[config.mk]
export PLATFORM = ihp-sg13g2
export DESIGN_NAME = demux2out16b_queue
export DESIGN_NICKNAME = d
export VERILOG_FILES = /design/src/rtl/demux2out16b_queue.sv
export SDC_FILE = /design/constraint.sdc
export NUM_CORES = 1
export LEC_CHECK = 0
export BUFFER_PORTS_ARGS = -buffer_cell sg13g2_buf_2
export CORE_MARGIN = 20
export CORE_UTILIZATION = 50
export CTS_CLUSTER_SIZE = 4
export DETAILED_ROUTE_END_ITERATION = 8
export GPL_ROUTABILITY_DRIVEN = 0
export PLACE_DENSITY = 0.89
export SLEW_MARGIN = 20
export SYNTH_ARGS = -nofsm -noshare
export SYNTH_HDL_FRONTEND = slang
export SYNTH_SLANG_ARGS = --single-unit
[constraint.sdc]
create_clock -name clock -period 1.05 [get_ports clock]
set_input_delay 0.1575 -clock clock [delete_from_list [all_inputs] [get_ports clock]]
set_output_delay 0.1575 -clock clock [all_outputs]
set_load 0.05 [all_outputs]
[src/rtl/demux2out16b_queue.sv]
// rtl/demux2out16b_queue.sv - registered 1-to-2 word demultiplexer with a small FIFO per output
module demux2out16b_queue #(
  parameter int WIDTH = 16,
  parameter int DEPTH = 2
) (
  input  logic                     clock,
  input  logic                     reset_n,
  input  logic [WIDTH-1:0]         in_data,
  input  logic                     in_control,
  input  logic                     in_valid,
  output logic                     in_ready,
  output logic [WIDTH-1:0]         out1_data,
  output logic                     out1_valid,
  input  logic                     out1_ready,
  output logic [WIDTH-1:0]         out2_data,
  output logic                     out2_valid,
  input  logic                     out2_ready,
  output logic [$clog2(DEPTH):0]   out1_level,
  output logic [$clog2(DEPTH):0]   out2_level
);

  localparam int PW = $clog2(DEPTH);
  localparam int LW = PW + 1;
  localparam logic [LW-1:0] FULL_LEVEL = LW'(DEPTH);

  logic [WIDTH-1:0] mem_q    [2][DEPTH];
  logic [PW-1:0]    wr_ptr_q [2];
  logic [PW-1:0]    wr_ptr_d [2];
  logic [PW-1:0]    rd_ptr_q [2];
  logic [PW-1:0]    rd_ptr_d [2];
  logic [LW-1:0]    level_q  [2];
  logic [LW-1:0]    level_d  [2];
  logic [1:0]       full;
  logic [1:0]       push;
  logic [1:0]       pop;
  logic [1:0]       pop_ready;

  assign pop_ready = {out2_ready, out1_ready};
  assign full[0]   = (level_q[0] == FULL_LEVEL);
  assign full[1]   = (level_q[1] == FULL_LEVEL);

  // Readiness comes only from registered level, so a full queue refuses even while popping.
  assign in_ready = !full[in_control];

  always_comb begin
    push = 2'b00;
    pop  = 2'b00;
    for (int i = 0; i < 2; i++) begin
      wr_ptr_d[i] = wr_ptr_q[i];
      rd_ptr_d[i] = rd_ptr_q[i];
      level_d[i]  = level_q[i];
      push[i] = in_valid && in_ready && (in_control == i[0]);
      pop[i]  = (level_q[i] != '0) && pop_ready[i];
      if (push[i]) wr_ptr_d[i] = wr_ptr_q[i] + 1'b1;
      if (pop[i])  rd_ptr_d[i] = rd_ptr_q[i] + 1'b1;
      if (push[i] && !pop[i])      level_d[i] = level_q[i] + 1'b1;
      else if (!push[i] && pop[i]) level_d[i] = level_q[i] - 1'b1;
    end
  end

  always_ff @(posedge clock or negedge reset_n) begin
    if (!reset_n) begin
      for (int i = 0; i < 2; i++) begin
        wr_ptr_q[i] <= '0;
        rd_ptr_q[i] <= '0;
        level_q[i]  <= '0;
        for (int j = 0; j < DEPTH; j++) mem_q[i][j] <= '0;
      end
    end else begin
      for (int i = 0; i < 2; i++) begin
        wr_ptr_q[i] <= wr_ptr_d[i];
        rd_ptr_q[i] <= rd_ptr_d[i];
        level_q[i]  <= level_d[i];
        if (push[i]) mem_q[i][wr_ptr_q[i]] <= in_data;
      end
    end
  end

  assign out1_valid = (level_q[0] != '0);
  assign out2_valid = (level_q[1] != '0);
  assign out1_data  = mem_q[0][rd_ptr_q[0]];
  assign out2_data  = mem_q[1][rd_ptr_q[1]];
  assign out1_level = level_q[0];
  assign out2_level = level_q[1];

endmodule

# [After elaboration in Yosys (flattened, before gate mapping)]
# Cells that the tools add are included.
[op_classes] n_addsub=8 magnitude_cmp=7 eq_ne=2 n_mux=18 n_bitwise=5 reduce_logical=20
[ops] op="$mux W16" count=8
[ops] op="$bwmux W32" count=2
[ops] op="$demux W16 S1" count=2
[ops] op="$logic_and A1 B1 Y1" count=11
[ops] op="$ge A2 B2 Y1 const B" count=4
[ops] op="$mux W2" count=4
[ops] op="$not A1 Y2" count=4
[ops] op="$reduce_bool A2 Y1" count=4
[ops] op="$logic_not A1 Y1" count=5
[ops] op="$add A1 B1 Y1 const B" count=4
[ops] op="$add A2 B1 Y2 const B" count=2
[ops] op="$eq A2 B2 Y1 const B" count=2
[ops] op="$lt A2 B1 Y1 const B" count=2
[ops] op="$sub A2 B1 Y2 const B" count=2
[ops] op="$lt A1 B2 Y1 const B" count=1
[ops] op="$mux W1" count=2
[ops] op="$not A1 Y1" count=1
[word_totals] ff_bits=72 input_bits=22 elab_cells=70

# [Logic depth before layout (Yosys ltp)]
# Gate-level depths: netlist of run 1.
[depth] depth_word=10 depth_mapped=5 depth_no_buf=3

# [Worst setup path after synthesis of run 1]
# OpenSTA, ideal clock, no wires.
[synth_timing] path_kind="register to register" startpoint="reg level_q (netlist bit out2_level[0])" endpoint="reg mem_q[22] (netlist bit)" setup_time_ps=122 arrival_ps=1095 path_slack_ps=-167 stages_incl_launch_ff=5 n_path_buf=1 path_cell_list="dfrbpq_1 nor2b_1 nor3_2 buf_8 mux2_1"
[synth_via] elab_chain_cells=6
[synth_lines] element="from (decl)" line="31" text="logic [LW-1:0] level_q [2];"
[synth_lines] element="from (signal, indexed assignment)" line="73" text="level_q[i] <= level_d[i];"
[synth_lines] element="$eq A2 B2 Y1" line="40" text="assign full[1] = (level_q[1] == FULL_LEVEL);"
[synth_lines] element="$mux W1 (not written as such) (2 in series)" line="43" text="assign in_ready = !full[in_control];"
[synth_lines] element="$logic_not A1 Y1" line="43"
[synth_lines] element="$logic_and A1 B1 Y1 (2 in series)" line="52" text="push[i] = in_valid && in_ready && (in_control == i[0]);"
[synth_lines] element="to (signal, indexed assignment)" line="74" text="if (push[i]) mem_q[i][wr_ptr_q[i]] <= in_data;"
[synth_lines] element="to (decl)" line="26" text="logic [WIDTH-1:0] mem_q [2][DEPTH];"
# Every way passes these cells. The select of a mux whose other input is x is not followed.
# A chain may end at the register's enable or synchronous reset.

# [Final worst setup path of run 1]
[layout_timing] startpoint="reg rd_ptr_q[1] (netlist bit)" endpoint="out out1_data[9]"
[layout_via] elab_chain_cells=4
[layout_lines] element="from (decl)" line="29" text="logic [PW-1:0] rd_ptr_q [2];"
[layout_lines] element="from (signal, indexed assignment)" line="72" text="rd_ptr_q[i] <= rd_ptr_d[i];"
[layout_lines] element="$not A1 Y2 (not written as such)" line="81" text="assign out1_data = mem_q[0][rd_ptr_q[0]];"
[layout_lines] element="$mux W16 (not written as such) (3 in series)" line="81"
[layout_lines] element="to (decl)" line="12" text="output logic [WIDTH-1:0] out1_data,"
# Every way passes these cells. The select of a mux whose other input is x is not followed.

==> results of run 1 <==
==> cells in the final DEF (no fill, tap or decap), types with 2 or more instances in the layout <==
cell type        count
sg13g2_mux2_1       89
sg13g2_dfrbpq_1     66
sg13g2_buf_2        38
sg13g2_buf_8        36
sg13g2_buf_4        30
sg13g2_buf_1        22
sg13g2_inv_1        10
sg13g2_mux2_2        9
sg13g2_o21ai_1       8
sg13g2_dfrbpq_2      6
sg13g2_nor2b_1       5
sg13g2_nand2_1       4
sg13g2_and2_1        3
sg13g2_nor2b_2       2
sg13g2_nand2b_2      2
sg13g2_or2_1         2
sg13g2_nor3_2        2
sg13g2_a21o_1        2
sg13g2_nand2b_1      2
sg13g2_xnor2_1       2
sg13g2_a21oi_1       2
==> cells by family (layout without fill, tap and decap cells) <==
| group | after synthesis | after routing | synth area share |
|---|---|---|---|
| compound gates | 13 | 13 | 0.0213 |
| flops | 72 | 72 | 0.601 |
| buf+inv | 12 | 137 | 0.0235 |
| xor+xnor | 2 | 2 | 0.00495 |
| simple gates | 26 | 26 | 0.0430 |
| mux | 98 | 98 | 0.306 |
==> path summary, 6_finish.rpt <==
kind	end	from	slack [ns]	cells past startpoint
setup / recovery	out1_data[9]	rd_ptr_q[1]$_DFFE_PN0P_	-0.05	3
hold reg to reg	mem_q[53]$_DFFE_PN0P_	mem_q[53]$_DFFE_PN0P_	0.32	1
setup reg to reg	mem_q[4]$_DFFE_PN0P_	out2_level[1]$_DFFE_PN0P_	0.04	5
max in group asynchronous	mem_q[29]$_DFFE_PN0P_	reset_n	0.62	3
hold / removal	out2_level[1]$_DFFE_PN0P_	out2_ready	0.02	2
min in group asynchronous	out2_level[0]$_DFFE_PN0P_	reset_n	0.05	1
==> through the flow <==
stage / hold slack (ns) / utilization / TNS, ns
6_report: 0.0233 / 0.691 / -0.959
3_5_place_dp: 0.309 / 0.601 / 0
3_3_place_gp: 0.308 / 0.601 / 0
4_1_cts: 0.0115 / 0.675 / -1.53
2_1_floorplan: 0.239 / - / -0.397
5_1_grt: 0.00327 / 0.691 / -3.05
==> report_power, final <==
group / internal, mW / total (mW) / switching, mW
registers: 5.42 / 5.89 / 0.464
clock network: 1.23 / 1.98 / 0.748
logic: 2.70 / 5.33 / 2.63
==> Yosys cell counts, drive strengths merged (2+ instances only) <==
master | number | area (um^2)
o21ai | 8 | 72.6
nand2b | 4 | 41.7
a21oi | 3 | 27.2
a21o | 2 | 25.4
nor2b | 7 | 63.5
and2 | 3 | 27.2
mux2 | 98 | 1790
nand2 | 5 | 39.9
dfrbpq | 72 | 3530
xnor2 | 2 | 29.0
or2 | 2 | 18.1
inv | 2 | 10.9
nor3 | 2 | 32.7
buf | 10 | 127
==> routing by layer <==
layer | global-route usage | vias to the layer above | wire [um]
Metal1 | - | 1087 | -
Metal2 | 0.157 | 987 | 5400
Metal3 | 0.116 | 14 | 4920
Metal4 | 0 | 0 | 155
Metal5 | 0 | - | 0
==> flip-flops by register name, indices dropped and copies added (netlist names) <==
| register | flops |
|---|---|
| mem_q | 64 |
| wr_ptr_q | 2 |
| out2_level | 2 |
| out1_level | 2 |
| rd_ptr_q | 2 |
==> worst register-to-register path: cells and delay by family, from the launching register on <==
family	cells	stage delay, ns
simple gates	2	0.25
flops	1	0.19
mux	1	0.17
buf+inv	2	0.28
==> final cells by class <==
type / count / area, um^2
Sequential cell: 72 / 3540
Fill cell: 449 / 3400
Multi-Input combinational cell: 139 / 2220
Timing Repair Buffer: 104 / 1370
Clock buffer: 23 / 435
Clock inverter: 8 / 43.5
Inverter: 2 / 10.9
==> timing repair <==
action | 4_1_cts | 5_1_grt
setup buffers | 7 | 7
endpoints found under the hold margin | 0 | 1
endpoints found under the setup margin | 30 | 55
hold buffers | 0 | 1
resized for setup | 47 | 14
==> metrics.txt, run 1 <==
status=finished with violations; failing checks=max-fanout violations, negative setup slack; Nets=358; x dimension of the die=about 150 um; Peak supply drop=0.0114 V; Critical Setup Path Class=register to output pin; effective utilization at floorplan=0.532; number of port buffers=60; maximum number of pins on one net before global-route repair=17; final setup violation count=31; Cell Area, Synth=5860 um^2; minimum period implied by the final worst setup slack=1.10 ns; main flop type after synthesis=sg13g2_dfrbpq_1; Avg Synthesized Cell Area=26.3 um^2; number of max-fanout violations in the final report=1; vias in the first global route=2367; Detailed Place HPWL=7600 um; worst setup slack after layout=-0.0547 ns; Rel. slew slack=0.923; cell with the biggest individual delay on the critical path=sg13g2_dfrbpq_2; Clock Path Buffers=2; Fmax achieved=between 900 and 1000 MHz; I/O pins=61; number of DRC markers in iteration 0=54; Skew-Pair Late Insertion Delay=0.33 ns; synthesis-stage register bit count=72; proportion of synthesized chip area in sequential cells=0.601; class of the worst hold path=input port to register; total power of the final layout=13.2 mW; element type at the critical path end=output pin; Static Leakage=289 nW; Max Cap Violations=0; number of buffers inserted during clock tree synthesis=17; Worst Skew=approximately 0.0033 ns; Area growth, synth to finish=30.0%; cell at the root of the clock tree=sg13g2_buf_4; number of hold violations in the final report=0; worst slew pin tran=0.192 ns; DR vias=2088; startpoint type of the worst setup path=register; global-route wire length before repair=between 15000 and 20000 um; core area=between 10000 and 15000 um^2; maximum fanout along the worst path=8; unrepaired setup endpoints after global routing=yes; average wire per standard cell=30.1 um; crit-path max cell delay=0.21 ns; pre-CTS worst setup slack=0.0617 ns; CP delay by family, top=flip-flops; number of H-tree branching levels=4; fin cells=348; Clock Pin Slew Worst Setup and Hold Paths=0.03 ns; # clock sinks=72; count of antenna diodes in the layout=0; worst path required time=0.89 ns; vertical extent of the die=148 um; post-route cell area=7620 um^2; remaining antenna violation count after routing=0; count of TritonRoute iterations in the first routing pass=4; via/cell ratio=about 6.0; Placed Area=6620 um^2; number of rows created at floorplan=27; Buf+Inv Stages, Crit Path=2; cells along the critical path=buf_8 -> mux2_2 -> buf_8; Die Outline Area=between 20000 and 25000 um^2; Synth cell types=22; GRT Util Overall=0.0671; ratio of final minimum period to clock period=1.05; synthesized instance count=between 200 and 250; layout cell share with drive strength beyond 1=0.368; power density cells=1730 nW/um^2; antenna violations before repair=0; worst endpoint data arrival time=0.95 ns; total detailed-routing wirelength=10500 um; clock tree from TritonCTS=built; number of nets produced by synthesis=245; GRT Residual Overflow=0; DP Cell Count=302; n_taps=0; count of yosys warnings during synthesis=1; residual DRC count=0; Worst path most repeated cell=sg13g2_buf_8; number of pins exceeding their max-slew limit in the final report=0
Note: power is estimated with default switching activity, not from simulation.
==> inputs of run 2 (changes only) <==
CORE_UTILIZATION = 53   (was 50)
PLACE_DENSITY = 0.9   (was 0.89)
clock period = 1.2 ns   (was 1.05 ns; I/O delays follow)
==> run 2 against run 1 <==
The run ends with max-fanout violations unresolved. Via count down 3.9%. Clock power down 16%. Worst setup slack better by 0.11 ns. Register-to-register slack better by 0.06 ns. Core utilization down 1.6 points. Non-clock buffer count down 12. Critical path depth unchanged. Combinational power down 21%. Largest cell class unchanged. Largest power group unchanged. Highest routed layer unchanged.
==> metrics.txt, run 2 (synthesis results as in run 1) <==
status=finished with violations; failing checks=max-fanout violations; # clock sinks=72 (unchanged); worst hold slack=0.0336 ns (+0.0103 ns); I/O pins=61 (unchanged); vias in the first global route=2319 (-2.0%); number of max-fanout violations in the final report=1 (unchanged); worst setup path end=out2_data[7]; unrepaired setup endpoints after global routing=yes; class of the worst hold path=input port to register; number of H-tree branching levels=4 (unchanged); Comb power frac=0.382 (-0.022); cell with the biggest individual delay on the critical path=sg13g2_dfrbpq_2; internal power summed over all cells=7.78 mW (-17%); layout cell share with drive strength beyond 1=0.336 (-0.0315); number of rows created at floorplan=27 (unchanged); pre-CTS worst setup slack=0.112 ns (+0.0501 ns); startpoint type of the worst setup path=register; core area=10700 um^2 (-3.1%); worst path required time=1.02 ns (+0.13 ns); antenna violations before repair=0 (unchanged); power density cells=1540 nW/um^2 (-11%); remaining antenna violation count after routing=0 (unchanged); count of antenna diodes in the layout=0 (unchanged); cell at the root of the clock tree=sg13g2_buf_4; most frequent standard cell in the layout excluding fill and tap cells=sg13g2_mux2_1; Static Leakage=282 nW (-2.5%); worst endpoint data arrival time=0.97 ns (+0.02 ns); worst slew pin tran=0.250 ns (+0.0582 ns); number of hold violations in the final report=0 (unchanged); Rel. slew slack=0.900 (-0.0232); Clock Path Buffers=2 (unchanged); clock network power share=0.150 (about the same); Largest register FFs=64 (unchanged); Critical Path Source=rd_ptr_q[0]$_DFFE_PN0P_; Worst Skew=0.00437 ns (+0.00102 ns); slack of the worst reg-to-reg path=0.10 ns (+0.06 ns); number of buffers inserted during clock tree synthesis=17 (unchanged); Area growth, synth to finish=23.0%; residual DRC count=0 (unchanged); effective utilization at floorplan=0.549 (+0.0171); sequential cell fraction of total power=0.468 (+0.022); Die Outline Area=21100 um^2 (-4.2%); via/cell ratio=6.08 (+1.3%); Clock Pin Slew Worst Setup and Hold Paths=0.03 ns (about the same); ratio of final minimum period to clock period=0.955; x dimension of the die=145 um (-2.1%); total power of the final layout=11.1 mW (-16%); Detailed Place HPWL=7800 um (+2.7%); element type at the critical path end=output pin; DR vias=2006 (-3.9%); minimum period implied by the final worst setup slack=1.15 ns; maximum number of pins on one net before global-route repair=17 (unchanged); switching pwr=3.29 mW (-14%); number of pins exceeding their max-slew limit in the final report=0 (unchanged); register with the highest flop count=mem_q; Peak supply drop=0.0147 V (+28%); Nets=346 (-3.4%); number of DRC markers in iteration 0=106 (+96%); average wire per standard cell=31.3 um (+3.9%); R2R Path End=mem_q[1]$_DFFE_PN0P_; Max Cap Violations=0 (unchanged); beginning of the worst register-to-register path=out2_level[1]$_DFFE_PN0P_; cells along the critical path=buf_8 -> mux2_1 -> buf_2; worst setup slack after layout=0.0534 ns (+0.108 ns); maximum fanout along the worst path=8 (unchanged); GRT Util Overall=0.0694 (+0.00229); depth of the worst register-to-register path=5 (unchanged); fraction of power spent switching nets=0.297 (+0.00631); total detailed-routing wirelength=10300 um (-1.4%); crit-path max cell delay=0.22 ns (about the same); Post-Route Setup TNS=0 ns (+0.959 ns); count of TritonRoute iterations in the first routing pass=4 (unchanged); GRT Residual Overflow=0 (unchanged); most used cells in the layout excluding fill and tap cells=sg13g2_mux2_1 (90), sg13g2_dfrbpq_1 (67), sg13g2_buf_2 (44); Fmax achieved=between 800 and 900 MHz; Critical Setup Path Class=register to output pin; final setup violation count=0 (-100%); n_taps=0 (unchanged); clock tree from TritonCTS=built; Skew-Pair Late Insertion Delay=0.33 ns (about the same); number of port buffers=60 (unchanged); global-route wire length before repair=16000 um (+0.31%); vertical extent of the die=145 um (-2.1%)
[run 2: changes by cell type in the layout (fill, tap and decap cells not counted), sizes merged]
cell / previous run / this run
buf: 126 / 109
dlygate4sd3: 1 / 0
[run 2: per-stage QoR]
stage,std cells,utilization,cell area [um^2]
floorplan,223,-,5860
global placement,300,0.612,6530
detailed placement,300,0.612,6530
CTS,329,0.660,7040
global route,330,0.675,7210
finish,330,0.675,7210
[run 2: final cells by class]
cell class	count	area (um^2)
clock buffer	17	392
clock inverter	8	43.5
fill	452	3470
inverter	2	10.9
multi-input combinational	139	2200
sequential	72	3540
timing repair buffer	92	1030
[run 2: worst min path at each step]
stage | start | to | cells past startpoint
4_1_cts | out1_ready | out1_level[1]$_DFFE_PN0P_ | 2
3_5_place_dp | mem_q[58]$_DFFE_PN0P_ | mem_q[58]$_DFFE_PN0P_ | 1
2_1_floorplan | out2_ready | out2_level[1]$_DFFE_PN0P_ | 1
3_3_place_gp | mem_q[20]$_DFFE_PN0P_ | mem_q[20]$_DFFE_PN0P_ | 1
5_1_grt | out1_ready | out1_level[1]$_DFFE_PN0P_ | 2
6_report | out1_ready | out1_level[1]$_DFFE_PN0P_ | 2
[run 2: power by group through the flow]
stage	Combinational [mW]	Sequential [mW]	Clock, mW
finish	4.23	5.18	1.66
global route	4.45	5.27	1.79
CTS	3.95	5.18	1.68
detailed placement	3.83	5.21	0
global placement	3.78	5.15	0
floorplan	2.87	5.05	0
[run 2: metal layers]
metal   GRT usage  vias up  wire length (um)
Metal5          0        -                 0
Metal4          0        0                11
Metal3      0.112        6              4540
Metal2      0.173      937              5780
Metal1          -     1063                 -
[run 2: worst max-delay path, delay by kind of cell (launching register included)]
family                 cells  cell delay, ns
buffers and inverters      2            0.25
multiplexers               1            0.16
flip-flops                 1            0.22
[run 2: repair_timing]
action                     in CTS  in global routing
setup endpoints to repair      27                 30
pin swaps                       0                  0
hold endpoints to repair        0                  0
hold buffers                    0                  0
setup buffers                   4                  1
gates cloned                    0                  0
resized for setup               9                 32
==> inputs of run 3 (changes only) <==
REMOVE_ABC_BUFFERS = 1   (was not set)
==> run 3 against run 2 <==
The run still ends with max-fanout violations unresolved. Non-clock buffer count shrank 2. Core utilization grew 0.085 points. Largest power group unchanged. Critical path depth is the same. Global-route usage shrank 0.28 points. Clock power is essentially flat. Sequential cell count is the same. Worst setup slack lost 0.011 ns. Die area is the same.
==> metrics.txt, run 3 (synthesis results as in run 1) <==
status=finished with violations; failing checks=max-fanout violations; DP Cell Count=302 (+0.67%); Metal3 track demand over resource in global routing=0.109 (-0.00247); beginning of the worst register-to-register path=out1_level[1]$_DFFE_PN0P_; Die Outline Area=21100 um^2 (unchanged); GRT Util Overall=0.0666 (-0.00278); # clock sinks=72 (unchanged); Rel. slew slack=0.894 (-0.00582); n_taps=0 (unchanged); R2R Path End=mem_q[48]$_DFFE_PN0P_; Metal2 demand-to-capacity share in global routing=0.164 (-0.00962); number of cells on the worst hold path=2 (unchanged); register with the highest flop count=mem_q; element type at the critical path end=output pin; x dimension of the die=145 um (unchanged); number of max-fanout violations in the final report=1 (unchanged); maximum fanout along the worst path=5 (-3); number of H-tree branching levels=4 (unchanged); global-route wire length before repair=15400 um (-4.0%); number of pins exceeding their max-slew limit in the final report=0 (unchanged); Post-Route Setup TNS=0 ns (unchanged); class of the worst hold path=input port to register; residual DRC count=0 (unchanged); number of buffers inserted during clock tree synthesis=17 (unchanged); worst hold slack=0.0334 ns (-0.000222 ns); clock tree from TritonCTS=built; count of antenna diodes in the layout=0 (unchanged); via/cell ratio=6.09 (+0.16%); Area growth, synth to finish=23.1%; Clock Path Buffers=2 (unchanged); effective utilization at floorplan=0.549 (unchanged); Hold Startpoint=out1_ready; Critical Setup Path Class=register to output pin; Nets=344 (-0.58%); cell at the root of the clock tree=sg13g2_buf_4; Worst Hold End=out1_level[1]$_DFFE_PN0P_; most used cells in the layout excluding fill and tap cells=sg13g2_mux2_1 (90), sg13g2_dfrbpq_1 (69), sg13g2_buf_2 (41); Skew-Pair Late Insertion Delay=0.33 ns (about the same); Largest register FFs=64 (unchanged); total power of the final layout=11.0 mW (-0.52%); number of port buffers=60 (unchanged); remaining antenna violation count after routing=0 (unchanged); # fillers=452 (unchanged); power density cells=1530 nW/um^2 (-0.64%); fin cells=328 (-0.61%); core area=10700 um^2 (unchanged); number of hold violations in the final report=0 (unchanged); Fmax achieved=864 MHz (-0.96%); post-layout util=0.676 (+0.000850); antenna violations before repair=0 (unchanged); count of TritonRoute iterations in the first routing pass=4 (unchanged); Static Leakage=280 nW (-0.66%); area taken by flip-flops and latches=3530 um^2 (-0.10%); number of DRC markers in iteration 0=53 (-50%); slack of the worst reg-to-reg path=0.12 ns (+0.02 ns); average wire per standard cell=30.4 um (-2.8%); global route hottest layer=Metal2; worst endpoint data arrival time=0.98 ns (about the same); depth of the worst register-to-register path=4 (-1); Metal4 layer usage reported by global route=0 (unchanged); total detailed-routing wirelength=9970 um (-3.4%); Max Cap Violations=0 (unchanged); GRT Residual Overflow=0 (unchanged); number of rows created at floorplan=27 (unchanged); worst path required time=1.02 ns (about the same); startpoint type of the worst setup path=register; vertical extent of the die=145 um (unchanged); Worst Skew=0.00381 ns (-0.000557 ns); maximum number of pins on one net before global-route repair=17 (unchanged); layout cell share with drive strength beyond 1=0.345 (+0.00815); ratio of final minimum period to clock period=0.965 (+0.00924); DR vias=1997 (-0.45%); footprint of the multi-input gates=2200 um^2 (unchanged); unrepaired setup endpoints after global routing=yes; worst slew pin tran=0.265 ns (+0.0146 ns); most frequent standard cell in the layout excluding fill and tap cells=sg13g2_mux2_1; I/O pins=61 (unchanged); cts hold-fix bufs=0 (unchanged); minimum period implied by the final worst setup slack=1.16 ns (+0.0111 ns); vias in the first global route=2260 (-2.5%); Peak supply drop=0.0139 V (-5.4%); Detailed Place HPWL=7610 um (-2.5%); Clock Pin Slew Worst Setup and Hold Paths=0.03 ns (about the same); final setup violation count=0 (unchanged)
run 3: what timing repair did:
item                                    4_1_cts  5_1_grt
endpoints found under the setup margin       26       28
resized for setup                            12       28
endpoints found under the hold margin         0        0
setup buffers                                 2        0
run 3: layout make-up:
type / instances / area share
repair buffers: 90 / 0.144
multi-input cells: 139 / 0.305
clock inverters: 8 / 0.00603
clock buffers: 17 / 0.0543
inverters: 2 / 0.00151
flip-flops and latches: 72 / 0.489
run 3: report_power, final:
part / internal [mW] / switching (mW)
Combinational: 2.00 / 2.19
Clock: 1.02 / 0.637
Sequential: 4.74 / 0.421
Total: 7.76 / 3.25
run 3: how the worst max path moves through the flow:
| stage | start | end | depth (start not counted) |
|---|---|---|---|
| after global placement | in_control | mem_q[59]$_DFFE_PN0P_ | 5 |
| after CTS | out2_level[1]$_DFFE_PN0P_ | in_ready | 4 |
| after global routing | rd_ptr_q[1]$_DFFE_PN0P_ | out1_data[6] | 3 |
| after floorplan | out2_level[0]$_DFFE_PN0P_ | mem_q[0]$_DFFE_PN0P_ | 3 |
| final | rd_ptr_q[1]$_DFFE_PN0P_ | out1_data[6] | 3 |
| after detailed placement | in_control | mem_q[59]$_DFFE_PN0P_ | 5 |
run 3: layer usage:
metal   vias up  routed length [um]
Metal5        -                   0
Metal4        0                  55
Metal1     1056                   -
Metal2      919                5430
Metal3       22                4490
run 3: metrics by stage:
| stage | worst slack [ns] | cell area [um^2] |
|---|---|---|
| after floorplan | -0.240 | 5740 |
| after global placement | 0.105 | 6580 |
| after detailed placement | 0.0838 | 6580 |
| after CTS | 0.00195 | 7070 |
| after global routing | -0.0124 | 7220 |
| final | 0.0424 | 7220 |
run 3: worst max-delay path: stages, from the launching register on:
cell             delay, ns
sg13g2_dfrbpq_2       0.23
sg13g2_buf_4          0.13
sg13g2_mux2_1         0.17
sg13g2_buf_4          0.11
